[src/rtl/itch_pkg.sv]
// Shared types and helpers for the UDP/ITCH front-end: sequencer states, header constants, keep helpers.
// No logic of its own; no latency; no backpressure.
package itch_pkg;

    typedef enum logic [2:0] {
        ST_IDLE,
        ST_HDR,
        ST_PAYLOAD,
        ST_FLUSH,
        ST_DROP
    } seq_state_t;

    localparam logic [15:0] ETH_IPV4_LE  = 16'h0008;
    localparam logic [7:0]  IP_PROTO_UDP = 8'h11;
    localparam logic [2:0]  PAYLOAD_BEAT = 3'd5;
    localparam logic [3:0]  PAYLOAD_OFS  = 4'd2;

    function automatic logic [3:0] keep_count(input logic [7:0] keep);
        logic [3:0] n;
        n = '0;
        for (int i = 0; i < 8; i++) begin
            n = n + {3'b000, keep[i]};
        end
        return n;
    endfunction

    function automatic logic [7:0] count_mask(input logic [3:0] n);
        logic [7:0] m;
        m = '0;
        for (int i = 0; i < 8; i++) begin
            m[i] = (4'(i) < n);
        end
        return m;
    endfunction

endpackage

[src/rtl/payload_realign_stage.sv]
// Shifts the UDP payload (frame byte 42 onward) by two bytes onto 8-byte word boundaries.
// Latency: one cycle from load/shift/flush to output. No backpressure: one word per control pulse.
module payload_realign_stage
    import itch_pkg::*;
(
    input  logic        clk,
    input  logic        rst,
    input  logic        i_load,
    input  logic        i_shift,
    input  logic        i_flush,
    input  logic        i_eop,
    input  logic [3:0]  i_k,
    input  logic [63:0] i_data,
    output logic        o_valid,
    output logic [63:0] o_data,
    output logic [7:0]  o_keep,
    output logic        o_eop
);

    logic [47:0] r_held;
    logic [3:0]  r_k;
    logic        r_valid;
    logic [63:0] r_data;
    logic [7:0]  r_keep;
    logic        r_eop;

    always_ff @(posedge clk) begin
        if (rst) begin
            r_held  <= '0;
            r_k     <= '0;
            r_valid <= 1'b0;
            r_data  <= '0;
            r_keep  <= '0;
            r_eop   <= 1'b0;
        end else begin
            r_valid <= i_shift | i_flush;
            r_data  <= '0;
            r_keep  <= '0;
            r_eop   <= 1'b0;
            if (i_flush) begin
                // r_k is the byte count of the frame's final beat
                r_data <= {16'h0000, r_held};
                r_keep <= count_mask(r_k - PAYLOAD_OFS);
                r_eop  <= 1'b1;
            end else if (i_shift) begin
                r_data <= {i_data[15:0], r_held};
                if (i_eop && (i_k <= PAYLOAD_OFS)) begin
                    r_keep <= count_mask(4'd8 - PAYLOAD_OFS + i_k);
                    r_eop  <= 1'b1;
                end else begin
                    r_keep <= 8'hFF;
                end
            end
            if (i_load | i_shift) begin
                r_held <= i_data[63:16];
                r_k    <= i_k;
            end
        end
    end

    assign o_valid = r_valid;
    assign o_data  = r_data;
    assign o_keep  = r_keep;
    assign o_eop   = r_eop;

endmodule

[src/rtl/udp_payload_sequencer.sv]
// Frame controller: indexes header beats for the decoders, filters non-IPv4/UDP frames, realigns UDP payload.
// Latency: dec_* and out_* one cycle after the accepted beat (flush word one cycle after the FLUSH state).
// No backpressure: every valid beat is consumed; idle gaps hold state.
module udp_payload_sequencer
    import itch_pkg::*;
#(
    parameter int MIN_HDR_BEATS = 6,
    parameter int CNT_W         = 16
) (
    input  logic             clk,
    input  logic             rst,
    input  logic             in_valid,
    input  logic             in_sop,
    input  logic             in_eop,
    input  logic [7:0]       in_keep,
    input  logic [63:0]      in_data,
    output logic             dec_valid,
    output logic [2:0]       dec_idx,
    output logic [63:0]      dec_data,
    output logic             out_valid,
    output logic [63:0]      out_data,
    output logic [7:0]       out_keep,
    output logic             out_eop,
    output logic             out_abort,
    output logic [CNT_W-1:0] frames_ok,
    output logic [CNT_W-1:0] frames_drop
);

    seq_state_t       r_state, w_state_nxt;
    logic [2:0]       r_bidx, w_bidx_nxt, w_bidx_inc, w_dec_idx;
    logic             r_dec_vld, w_dec_vld;
    logic [2:0]       r_dec_idx;
    logic [63:0]      r_dec_data;
    logic             r_abort, w_abort;
    logic [CNT_W-1:0] r_frames_ok, r_frames_drop;
    logic             w_ok_inc;
    logic [1:0]       w_drop_inc;
    logic             w_load, w_shift, w_flush;
    logic [3:0]       w_k;
    logic             w_hdr_bad;

    assign w_k        = keep_count(in_keep);
    assign w_bidx_inc = (r_bidx == 3'd6) ? 3'd6 : r_bidx + 3'd1;
    assign w_hdr_bad  = ((r_bidx == 3'd1) && (in_data[47:32] != ETH_IPV4_LE)) ||
                        ((r_bidx == 3'd2) && (in_data[63:56] != IP_PROTO_UDP));

    always_comb begin
        w_state_nxt = r_state;
        w_bidx_nxt  = r_bidx;
        w_dec_vld   = 1'b0;
        w_dec_idx   = r_bidx;
        w_abort     = 1'b0;
        w_ok_inc    = 1'b0;
        w_drop_inc  = 2'd0;
        w_load      = 1'b0;
        w_shift     = 1'b0;
        w_flush     = (r_state == ST_FLUSH);

        // FLUSH completes on its own cycle whether or not a beat arrives
        if (r_state == ST_FLUSH) begin
            w_ok_inc    = 1'b1;
            w_state_nxt = ST_IDLE;
        end

        if (in_valid) begin
            if (in_sop) begin
                w_dec_vld  = 1'b1;
                w_dec_idx  = 3'd0;
                w_bidx_nxt = 3'd1;
                if (r_state == ST_PAYLOAD) begin
                    w_abort    = 1'b1;
                    w_drop_inc = w_drop_inc + 2'd1;
                end
                if (r_state == ST_HDR) begin
                    w_drop_inc = w_drop_inc + 2'd1;
                end
                if (in_eop) begin
                    w_drop_inc  = w_drop_inc + 2'd1;
                    w_state_nxt = ST_IDLE;
                end else begin
                    w_state_nxt = ST_HDR;
                end
            end else begin
                case (r_state)
                    ST_HDR: begin
                        w_dec_vld  = 1'b1;
                        w_bidx_nxt = w_bidx_inc;
                        if (r_bidx == 3'(MIN_HDR_BEATS - 1)) begin
                            w_load = 1'b1;
                            if (!in_eop) begin
                                w_state_nxt = ST_PAYLOAD;
                            end else if (w_k <= PAYLOAD_OFS) begin
                                w_ok_inc    = 1'b1;
                                w_state_nxt = ST_IDLE;
                            end else begin
                                w_state_nxt = ST_FLUSH;
                            end
                        end else if (w_hdr_bad || in_eop) begin
                            w_drop_inc  = 2'd1;
                            w_state_nxt = in_eop ? ST_IDLE : ST_DROP;
                        end
                    end
                    ST_DROP: begin
                        w_dec_vld  = (r_bidx <= PAYLOAD_BEAT);
                        w_bidx_nxt = w_bidx_inc;
                        if (in_eop) begin
                            w_state_nxt = ST_IDLE;
                        end
                    end
                    ST_PAYLOAD: begin
                        w_shift = 1'b1;
                        if (in_eop) begin
                            if (w_k <= PAYLOAD_OFS) begin
                                w_ok_inc    = 1'b1;
                                w_state_nxt = ST_IDLE;
                            end else begin
                                w_state_nxt = ST_FLUSH;
                            end
                        end
                    end
                    default: begin
                    end
                endcase
            end
        end
    end

    always_ff @(posedge clk) begin
        if (rst) begin
            r_state       <= ST_IDLE;
            r_bidx        <= '0;
            r_dec_vld     <= 1'b0;
            r_dec_idx     <= '0;
            r_dec_data    <= '0;
            r_abort       <= 1'b0;
            r_frames_ok   <= '0;
            r_frames_drop <= '0;
        end else begin
            r_state       <= w_state_nxt;
            r_bidx        <= w_bidx_nxt;
            r_dec_vld     <= w_dec_vld;
            r_abort       <= w_abort;
            r_frames_ok   <= r_frames_ok + CNT_W'(w_ok_inc);
            r_frames_drop <= r_frames_drop + CNT_W'(w_drop_inc);
            if (w_dec_vld) begin
                r_dec_idx  <= w_dec_idx;
                r_dec_data <= in_data;
            end
        end
    end

    payload_realign_stage u_realign (
        .clk     (clk),
        .rst     (rst),
        .i_load  (w_load),
        .i_shift (w_shift),
        .i_flush (w_flush),
        .i_eop   (in_eop),
        .i_k     (w_k),
        .i_data  (in_data),
        .o_valid (out_valid),
        .o_data  (out_data),
        .o_keep  (out_keep),
        .o_eop   (out_eop)
    );

    assign dec_valid   = r_dec_vld;
    assign dec_idx     = r_dec_idx;
    assign dec_data    = r_dec_data;
    assign out_abort   = r_abort;
    assign frames_ok   = r_frames_ok;
    assign frames_drop = r_frames_drop;

endmodule

[config.mk]
export PLATFORM = asap7
export DESIGN_NAME = udp_payload_sequencer
export DESIGN_NICKNAME = d
export VERILOG_FILES = /design/src/rtl/itch_pkg.sv /design/src/rtl/payload_realign_stage.sv /design/src/rtl/udp_payload_sequencer.sv
export SDC_FILE = /design/constraint.sdc
export NUM_CORES = 1
export LEC_CHECK = 0
export ABC_AREA = 1
export BUFFER_PORTS_ARGS = -buffer_cell BUFx2_ASAP7_75t_R
export CORE_UTILIZATION = 40
export CORNER = BC
export CTS_CLUSTER_DIAMETER = 20
export CTS_CLUSTER_SIZE = 12
export DETAILED_ROUTE_END_ITERATION = 7
export GPL_ROUTABILITY_DRIVEN = 1
export SYNTH_ARGS = -nofsm -noshare
export SYNTH_HDL_FRONTEND = slang
export SYNTH_SLANG_ARGS = --single-unit
[constraint.sdc]
# times in ps, capacitances in fF
create_clock -name clk -period 840 [get_ports clk]
set_clock_uncertainty 15 [all_clocks]
set_input_delay 0 -clock clk [delete_from_list [all_inputs] [get_ports clk]]
set_output_delay 0 -clock clk [all_outputs]
set_load 5 [all_outputs]
==> flow_summary.yaml, run 1 <==
min_path:
  hold_depth: 7
  hold_path_class: "in2reg"
synthesis:
  syn_inst: 985
  ys_seq_area_share_pct: 50.98
  ys_warn_count: 1
  ys_ff_latch: 233
  syn_avg_cell_area_um2: 0.1353
  synth_ff_type: "DFFHQNx1"
  async_flop_share_pct: 0
  syn-cell-area_um2: 133.3
  synth_fp_nets: 1067
  yosys.cell_types.count: 36
clock_tree:
  cts_buffers: 23
  cts_hold_buf: 274
  cts_tree: "done"
  clk_pin_slew_worst_paths_ps: 14
  cts_root_buf: "BUFx4"
  cts_htree_levels: 1
  clk_latency_ps: 72
  cts_buffer_depth: 3
  clkSinkCount: 233
  cts_resized: 0
  postCtsSetupBuffers: 0
sta:
  max_freq_mhz: 2422
  finalCritPeriodShare_pct: 49.15
  hold_violations: 0
  final-setup-viol-count: 0
  period_needed_ps: 412.8
  drv_slew: 0
  worstMarginPinSlew_ps: 272.0
  whs_ps: 0.7403
  rsz0062_at_grt: "no"
  slew_headroom_pct: 14.99
  setup_tns_ps: 0
die:
  rows: 67
  io_pins: 252
  die_w_um: 20.25
  core-area_um2: 329.2
  start_util_pct: 40.48
  die_h_um: 20.25
  die-area_um2: 410.2
layout:
  multi_input_area_um2: 51.55
  fin_nets: 1835
  post-route-cell-area_um2: 195.1
  n_antenna_cell: 0
  drive_above_1_share_pct: 53.22
  layout_common_cells: "BUFx2 (780), DFFHQNx1 (233), INVx1 (227)"
  area_delta_synth_final_pct: 46.35
  post-route-util_pct: 59.25
  final_common_cell: "BUFx2"
  ff_latch_area_um2: 67.94
  fill_cells: 1501
critical_path:
  cp-start-kind: "register"
  end_kind: "register"
  worstPathRequired_ps: 889
  reg2reg_depth: 11
  r2r_start: "r_state[2]"
  reg2reg_to: "u_realign.r_held[38]"
  cp_data_arrival_time_ps: 461
  startpoint: "r_state[2]"
  path_max_fanout: 50
  slowest_delay_ps: 79
  criticalPathCategory: "reg2reg"
  regToRegSetupSlack_ps: 427
  crit_end: "u_realign.r_held[38]"
  path_cells: "INVx4 > NOR2x2 > NAND2x2 > NAND2x2 > INVx4 > NOR2x1 > INVx2 > BUFx3 > AOI21x1 > OA21x2 > BUFx2"
  cp_slowest_cell: "INVx2"
pwr:
  power.total_w: 0.0008121
  peakVddDrop_mv: 1.242
  power_density_nw_per_um2: 4163
  leakagePower_nw: 117.6
drt:
  firstDrtPassIters: 4
  postRouteAntennaNets: 0
  dr_wl_m3_um: 1711
  wl_um: 3448
  drtIter0Drc: 149
  via_per_inst: 5.939
  drc: 0
  wl_m4_um: 334
  via_count: 11210
  drt-m2-wl_um: 1210
  wl_per_cell_um: 1.827
placed_design:
  place.gp.congestion: 0.5612
  hpwl_um: 1964
  place_area_um2: 152.5
  portBuffers: 251
grt:
  grt.overflow.total: 0
  grt_pass1_vias: 9714
  grt_usage_pct: 8.668
  grt_max_degree: 66
  grt_pass1_wl_um: 4659
run:
  maxCapViolations: 0
status:
  status: "finished clean"
==> through the flow <==
step	std cells	setup slack [ps]
floorplan	985	477.8
global placement	1333	451.6
detailed placement	1333	447.8
CTS	1632	439.3
global route	1887	408.5
finish	1887	427.2
==> registers in the layout, indices dropped and copies added (netlist names) <==
| signal | count |
|---|---|
| dec_data | 64 |
| dec_idx | 3 |
| dec_valid | 1 |
| frames_drop | 16 |
| frames_ok | 16 |
| out_abort | 1 |
| r_bidx | 3 |
| r_state | 3 |
| u_realign.o_data | 64 |
| u_realign.o_eop | 1 |
| u_realign.o_keep | 8 |
| u_realign.o_valid | 1 |
| u_realign.r_held | 48 |
| u_realign.r_k | 4 |
==> cells in the mapped netlist (5+ instances only) <==
cell | n | share of area, %
AOI21x1 | 69 | 6.0
BUFx2 | 21 | 1.1
XOR2x2 | 7 | 0.84
OA21x2 | 59 | 4.5
DFFHQNx1 | 233 | 51
FAx1 | 5 | 0.77
AND2x2 | 32 | 2.1
NAND2x1 | 27 | 1.8
INVx1 | 227 | 7.4
INVx2 | 6 | 0.26
NOR2x1 | 92 | 6.0
NOR2x2 | 5 | 0.55
AO22x1 | 63 | 6.2
AO32x1 | 5 | 0.44
NAND3x1 | 12 | 1.4
AO21x1 | 27 | 1.8
OAI21x1 | 14 | 1.2
AND3x1 | 30 | 2.0
BUFx3 | 17 | 1.1
==> layout make-up <==
cell class	count	area share (%)
inverter	236	5.397
multi-input combinational	476	26.43
tap	134	2.003
clock buffer	23	1.951
timing repair buffer	783	29.29
clock inverter	2	0.09717
sequential	233	34.83
==> power breakdown <==
group / switching, W / total [W] / internal, W / leakage [nW]
combinational: 0.0000604 / 0.000126 / 0.0000658 / 75.8
clock: 0.000137 / 0.000255 / 0.000118 / 3.42
sequential: 0.00000259 / 0.000431 / 0.000428 / 38.3
total: 0.000200 / 0.000812 / 0.000612 / 118
==> worst min-delay path by stage <==
stage / from / end / slack, ps
global route: rst / r_bidx[1] / 0.4
finish: in_keep[4] / u_realign.r_k[2] / 0.7
CTS: in_data[45] / dec_data[45] / -73
floorplan: in_data[0] / u_realign.o_data[48] / -13
global placement: in_data[12] / u_realign.o_data[60] / -0.3
detailed placement: in_data[15] / u_realign.o_data[63] / -0.3
==> critical path, delay by kind of cell, from the launching register on <==
family,cells,cell delay [ps]
and+or+nand+nor,4,86
AOI/OAI and AO/OA,2,38
DFF,1,60
buffers and inverters,5,171
==> logic make-up (layout without fill, tap and decap cells) <==
group / after synthesis / count (layout) / synth area share, %
buffers and inverters: 276 / 1044 / 10.38
AOI/OAI and AO/OA: 243 / 243 / 20.81
adders and majority gates: 5 / 5 / 0.7658
and+or+nand+nor: 221 / 221 / 16.22
xor gates and xnor gates: 7 / 7 / 0.8424
DFF: 233 / 233 / 50.98
==> routing by layer <==
layer  vias up  track usage, %  share of wire (%)
M2        5785           18.40                 35
M6           0               0                  0
M4         200           3.020                9.7
M3         625           17.88                 50
M7           -               0                  0
M5           0           2.883                5.5
M1        4597               -                  -
Power figures use the tool's default switching activity.
==> run 2, diff against run 1 <==
--- a/config.mk
+++ b/config.mk
@@ -13,6 +13,7 @@
 export CTS_CLUSTER_SIZE = 12
 export DETAILED_ROUTE_END_ITERATION = 7
 export GPL_ROUTABILITY_DRIVEN = 1
+export PLACE_DENSITY = 0.66
 export SYNTH_ARGS = -nofsm -noshare
 export SYNTH_HDL_FRONTEND = slang
 export SYNTH_SLANG_ARGS = --single-unit
==> constraint.sdc (replaced) <==
# times in ps, capacitances in fF
create_clock -name clk -period 350 [get_ports clk]
set_clock_uncertainty 15 [all_clocks]
set_input_delay 0 -clock clk [delete_from_list [all_inputs] [get_ports clk]]
set_output_delay 0 -clock clk [all_outputs]
set_load 5 [all_outputs]
==> flow_summary.yaml, run 2 (same netlist as run 1, synthesis figures left out) <==
status:
  status: "finished clean"
sta:
  whs_ps: 2.604
  slew_headroom_pct: 41.92
  rsz0062_at_grt: "no"
  final-setup-viol-count: 0
  max_freq_mhz: 2964
  drv_slew: 0
  period_needed_ps: 337.4
  hold_violations: 0
  finalCritPeriodShare_pct: 96.40
  worstMarginPinSlew_ps: 185.9
critical_path:
  worstPathRequired_ps: 398
  slowest_delay_ps: 53
  cp.depth: 16
  cp-start-kind: "register"
  crit_buf_inv: 3
  r2r_start: "r_state[2]"
  end_kind: "register"
  path_max_fanout: 5
  crit_top_cell: "NAND2x2"
  path_cells: "INVx4 > NOR2x2 > NAND2x2 > NAND2x2 > AO21x1 > AO21x1 > INVx1 > OAI21x1 > OR2x2 > FAx1 > AND3x1 > AND3x2 > NAND2x2 > INVx2 > AND3x1 > OA21x2"
  criticalPathCategory: "reg2reg"
  cp_slowest_cell: "DFFHQNx2"
  regToRegSetupSlack_ps: 13
  reg2reg_depth: 16
  critical-path-top-delay-family: "simple AND/OR/NAND/NOR gates"
  cp_data_arrival_time_ps: 386
  reg2reg_to: "frames_drop[13]"
  startpoint: "r_state[2]"
layout:
  n_antenna_cell: 0
  final_common_cell: "BUFx2"
  area_delta_synth_final_pct: 47.82
  fin_nets: 1849
  drive_above_1_share_pct: 53.88
  layout_common_cells: "BUFx2 (771), DFFHQNx1 (231), INVx1 (226)"
  post-route-util_pct: 59.84
  post-route-cell-area_um2: 197.0
drt:
  wl_per_cell_um: 1.947
  firstDrtPassIters: 4
  drt-m2-wl_um: 1251
  drc: 0
  dr_wl_m3_um: 1877
  topRoutingLayerUsed: "M6"
  drtIter0Drc: 187
  via_per_inst: 6.101
  postRouteAntennaNets: 0
  via_count: 11600
  wl_m4_um: 391
  wl_um: 3701
grt:
  grt.overflow.total: 0
  grt_max_degree: 66
  grt_pass1_vias: 10100
  grt_usage_pct: 9.038
  grt_pass1_wl_um: 4867
min_path:
  hold_path_end: "r_bidx[0]"
  hold_path_class: "in2reg"
  hold_depth: 7
  min_from: "in_sop"
placed_design:
  hpwl_um: 2050
  place_area_um2: 154.9
  place.gp.congestion: 0.5477
  portBuffers: 251
die:
  die_w_um: 20.25
  rows: 67
  core-area_um2: 329.2
  die-area_um2: 410.2
  io_pins: 252
  start_util_pct: 40.48
  die_h_um: 20.25
clock_tree:
  clk_pin_slew_worst_paths_ps: 14
  clkSinkCount: 233
  cts_buffers: 23
  cts_htree_levels: 1
  cts_tree: "done"
  cts_root_buf: "BUFx4"
  clk_latency_ps: 72
  cts_buffer_depth: 3
pwr:
  switchingPower_w: 0.0004809
  peakVddDrop_mv: 3.032
  seq_power_share_pct: 52.9
  p_sw_share_pct: 24.58
  leakagePower_nw: 121.0
  combPwrFrac_pct: 15.9
  power_density_nw_per_um2: 9931
  p_int_w: 0.001475
  p_clk_share_pct: 31.3
run:
  maxCapViolations: 0
## run 2: cell types whose count changed in the layout (fill, tap and decap cells not counted), sizes merged
cell  change
BUF      +15
INV       -1
## run 2: routing by layer
layer | GRT usage, % | vias to the layer above
M1 | - | 4625
M2 | 19.15 | 6038
M5 | 2.734 | 4
M4 | 2.963 | 188
M3 | 18.98 | 743
M6 | 0 | 0
M7 | 0 | -
## run 2: cell type report
| cell class | instances | area (um2) |
|---|---|---|
| repair buffers | 797 | 58.96 |
| flip-flops and latches | 233 | 67.97 |
| clock inverters | 1 | 0.1166 |
| fillers | 1428 | 132.2 |
| multi-input cells | 476 | 51.63 |
| clock buffers | 24 | 3.878 |
| inverters | 236 | 10.54 |
| well taps | 134 | 3.907 |
## run 2: worst max-delay path by stage
stage / slack [ps] / to
2_1_floorplan: 4 / frames_drop[14]
6_report: 13 / frames_drop[13]
3_3_place_gp: -9 / frames_ok[10]
4_1_cts: 9 / frames_drop[14]
5_1_grt: 0.5 / frames_drop[13]
3_5_place_dp: -21 / frames_ok[10]
## run 2: per-stage QoR
| step | setup TNS, ps | worst slack (ps) | cells | total power (W) |
|---|---|---|---|---|
| global route | 0 | 0.4508 | 1901 | 0.002002 |
| CTS | 0 | 8.915 | 1659 | 0.001894 |
| floorplan | 0 | 4.463 | 985 | 0.001190 |
| global placement | -57.24 | -8.804 | 1355 | 0.001248 |
| detailed placement | -209.6 | -20.70 | 1355 | 0.001249 |
| finish | 0 | 12.61 | 1901 | 0.001956 |
## run 2: power groups by stage
stage                     Clock, W  Sequential, W  Combinational (W)
after floorplan                  0        0.00106           0.000125
after global placement           0        0.00107           0.000183
after detailed placement         0        0.00107           0.000183
after CTS                 0.000615        0.00103           0.000245
after global routing      0.000647        0.00103           0.000322
final                     0.000612        0.00103           0.000311
## run 2: tightest hold or removal path, delay by kind of cell
kind	cells	cell delay (ps)
AOI/OAI and AO/OA	1	16
buffers and inverters	5	61
and+or+nand+nor	1	11
## run 2: timing repair
item	in CTS	in global routing
endpoints found under the setup margin	0	6
hold endpoints to repair	172	115
setup buffers	0	2
hold buffers	279	240
gates resized for setup	0	1
==> run 3, diff against run 2 <==
--- a/config.mk
+++ b/config.mk
@@ -5,8 +5,8 @@
 export SDC_FILE = /design/constraint.sdc
 export NUM_CORES = 1
 export LEC_CHECK = 0
-export ABC_AREA = 1
 export BUFFER_PORTS_ARGS = -buffer_cell BUFx2_ASAP7_75t_R
+export CORE_MARGIN = 0.75
 export CORE_UTILIZATION = 40
 export CORNER = BC
 export CTS_CLUSTER_DIAMETER = 20
@@ -14,6 +14,7 @@
 export DETAILED_ROUTE_END_ITERATION = 7
 export GPL_ROUTABILITY_DRIVEN = 1
 export PLACE_DENSITY = 0.66
+export SLEW_MARGIN = 20
 export SYNTH_ARGS = -nofsm -noshare
 export SYNTH_HDL_FRONTEND = slang
 export SYNTH_SLANG_ARGS = --single-unit
==> flow_summary.yaml, run 3 <==
status:
  status: "finished clean"
die:
  die-area_um2: 391.5
  die_h_um: 19.79
  io_pins: 252
  rows: 67
  core-area_um2: 330.2
  die_w_um: 19.79
  start_util_pct: 40.51
grt:
  grt_pass1_vias: 10430
  grt_pass1_wl_um: 4899
  grt.overflow.total: 0
  grt_usage_pct: 9.466
  grt_max_degree: 106
critical_path:
  worstPathRequired_ps: 395
  cp-start-kind: "register"
  end_kind: "register"
  path_max_fanout: 8
  criticalPathCategory: "reg2reg"
  slowest_delay_ps: 46
  cp_slowest_cell: "DFFHQNx1"
  cp_data_arrival_time_ps: 381
  path_cells: "INVx3 > AND3x1 > AND3x1 > OA31x2 > NAND3x1 > FAx1 > INVx1 > OR3x2 > OR3x1 > OR5x1 > OR3x1 > AOI21x1"
synthesis:
  async_flop_share_pct: 0
  ys_warn_count: 1
  netlist_top_cells_area: "DFFHQNx1 (51%), OA211x2 (11%), INVx1 (6.7%)"
  yosys.area.top_type: "DFFHQNx1"
  yosys.cell_types.count: 36
  ys_seq_area_share_pct: 50.79
  syn_inst: 1008
  syn_avg_cell_area_um2: 0.1327
  ys_ff_latch: 233
  synth_ff_type: "DFFHQNx1"
  post-synth-top-count-cell: "DFFHQNx1"
  synth_top_area_share_pct: 50.79
  synth_fp_nets: 1090
  synth_common_cells: "DFFHQNx1 (233), INVx1 (206), OA211x2 (126), AO21x1 (79), NAND2x1 (66)"
  syn-cell-area_um2: 133.8
sta:
  finalCritPeriodShare_pct: 95.85
  hold_violations: 0
  period_needed_ps: 335.5
  max_freq_mhz: 2981
  worstMarginPinSlew_ps: 160.2
  final-setup-viol-count: 0
  rsz0062_at_grt: "no"
  whs_ps: 2.406
  slew_headroom_pct: 49.93
  drv_slew: 0
clock_tree:
  clkSinkCount: 233
  postCtsSetupBuffers: 0
  cts_buffer_depth: 3
  cts_root_buf: "BUFx4"
  cts_htree_levels: 1
  clk_latency_ps: 70
  cts_buffers: 23
  clk_pin_slew_worst_paths_ps: 13
  cts_tree: "done"
drt:
  drt-m2-wl_um: 1197
  wl_m4_um: 366
  postRouteAntennaNets: 0
  drc: 0
  via_count: 11910
  wl_um: 3572
  via_per_inst: 6.353
  wl_per_cell_um: 1.905
  dr_wl_m3_um: 1823
  firstDrtPassIters: 4
  drtIter0Drc: 231
pwr:
  power_density_nw_per_um2: 10270
  peakVddDrop_mv: 3.697
  power.total_w: 0.001995
  leakagePower_nw: 121.2
layout:
  post-route-util_pct: 58.82
  final_common_cell: "BUFx2"
  post-route-cell-area_um2: 194.2
  fin_nets: 1824
  layout_common_cells: "BUFx2 (751), DFFHQNx1 (233), INVx1 (205)"
  area_delta_synth_final_pct: 45.19
  drive_above_1_share_pct: 57.67
  n_antenna_cell: 0
placed_design:
  hpwl_um: 1934
  portBuffers: 251
  place.gp.congestion: 0.5694
  place_area_um2: 153.5
run:
  maxCapViolations: 0
min_path:
  hold_path_class: "in2reg"
-- run 3: changes by cell type after synthesis, sizes merged, moves of 26 or more --
cell	change
AO21	+52
AO22	-65
OA211	+124
NOR2	-46
INV	-28
AOI21	-62
NAND2	+36
BUF	+26
OA21	-49
-- run 3: kinds of logic after synthesis --
logic type	Yosys count	share of synthesized area [%]
compound gates	247	20.13
xor+xnor	14	1.678
fa+ha+maj	5	0.7629
buf+inv	274	10.58
flops	233	50.79
simple gates	235	16.05
-- run 3: what timing repair did --
| action | CTS | global route |
|---|---|---|
| hold buffers | 276 | 224 |
| gates resized for setup | 0 | 0 |
| endpoints found under the setup margin | 0 | 0 |
| endpoints found under the hold margin | 191 | 117 |
-- run 3: report_power, final --
group          total [W]  switching [W]  internal (W)  leakage, nW
sequential       0.00104     0.00000741       0.00103         38.2
combinational   0.000351       0.000159      0.000192         79.6
clock           0.000606       0.000324      0.000282         3.37
-- run 3: final timing paths --
check | start | end | slack (ps) | depth (start not counted)
max | r_state[0] | frames_drop[13] | 15 | 12
min | rst | frames_ok[11] | 2 | 7
max reg2reg | r_state[0] | frames_drop[13] | 15 | 12
min reg2reg | u_realign.r_held[25] | u_realign.o_data[25] | 20 | 1
-- run 3: final cells by class --
cell class	instances	area, um2
multi-input cells	501	51.79
fillers	1453	136.0
repair buffers	775	57.49
clock inverters	1	0.1166
clock buffers	23	3.805
inverters	208	9.171
well taps	134	3.907
flip-flops and latches	233	67.94
-- run 3: critical path, delay by kind of cell, from the launching register on --
kind,cells,cell delay (ps)
AND/OR/NAND/NOR,7,186
flip-flops,1,46
AO/OA/AOI/OAI,2,32
adder cells (fa/ha/maj),1,22
buffers and inverters,2,23
-- run 3: routing by layer --
layer | global-route usage [%] | up-vias
M5 | 2.501 | 2
M7 | 0 | -
M3 | 20.51 | 826
M4 | 2.702 | 211
M1 | - | 4707
M6 | 0 | 0
M2 | 20.09 | 6165
-- run 3: stage by stage --
step / setup TNS (ps) / setup slack [ps] / instances
6_report: 0 / 14.53 / 1875
5_1_grt: 0 / 4.812 / 1875
4_1_cts: 0 / 18.21 / 1650
3_5_place_dp: -7.736 / -6.587 / 1350
3_3_place_gp: 0 / 2.075 / 1350
2_1_floorplan: -15.22 / -7.494 / 1008
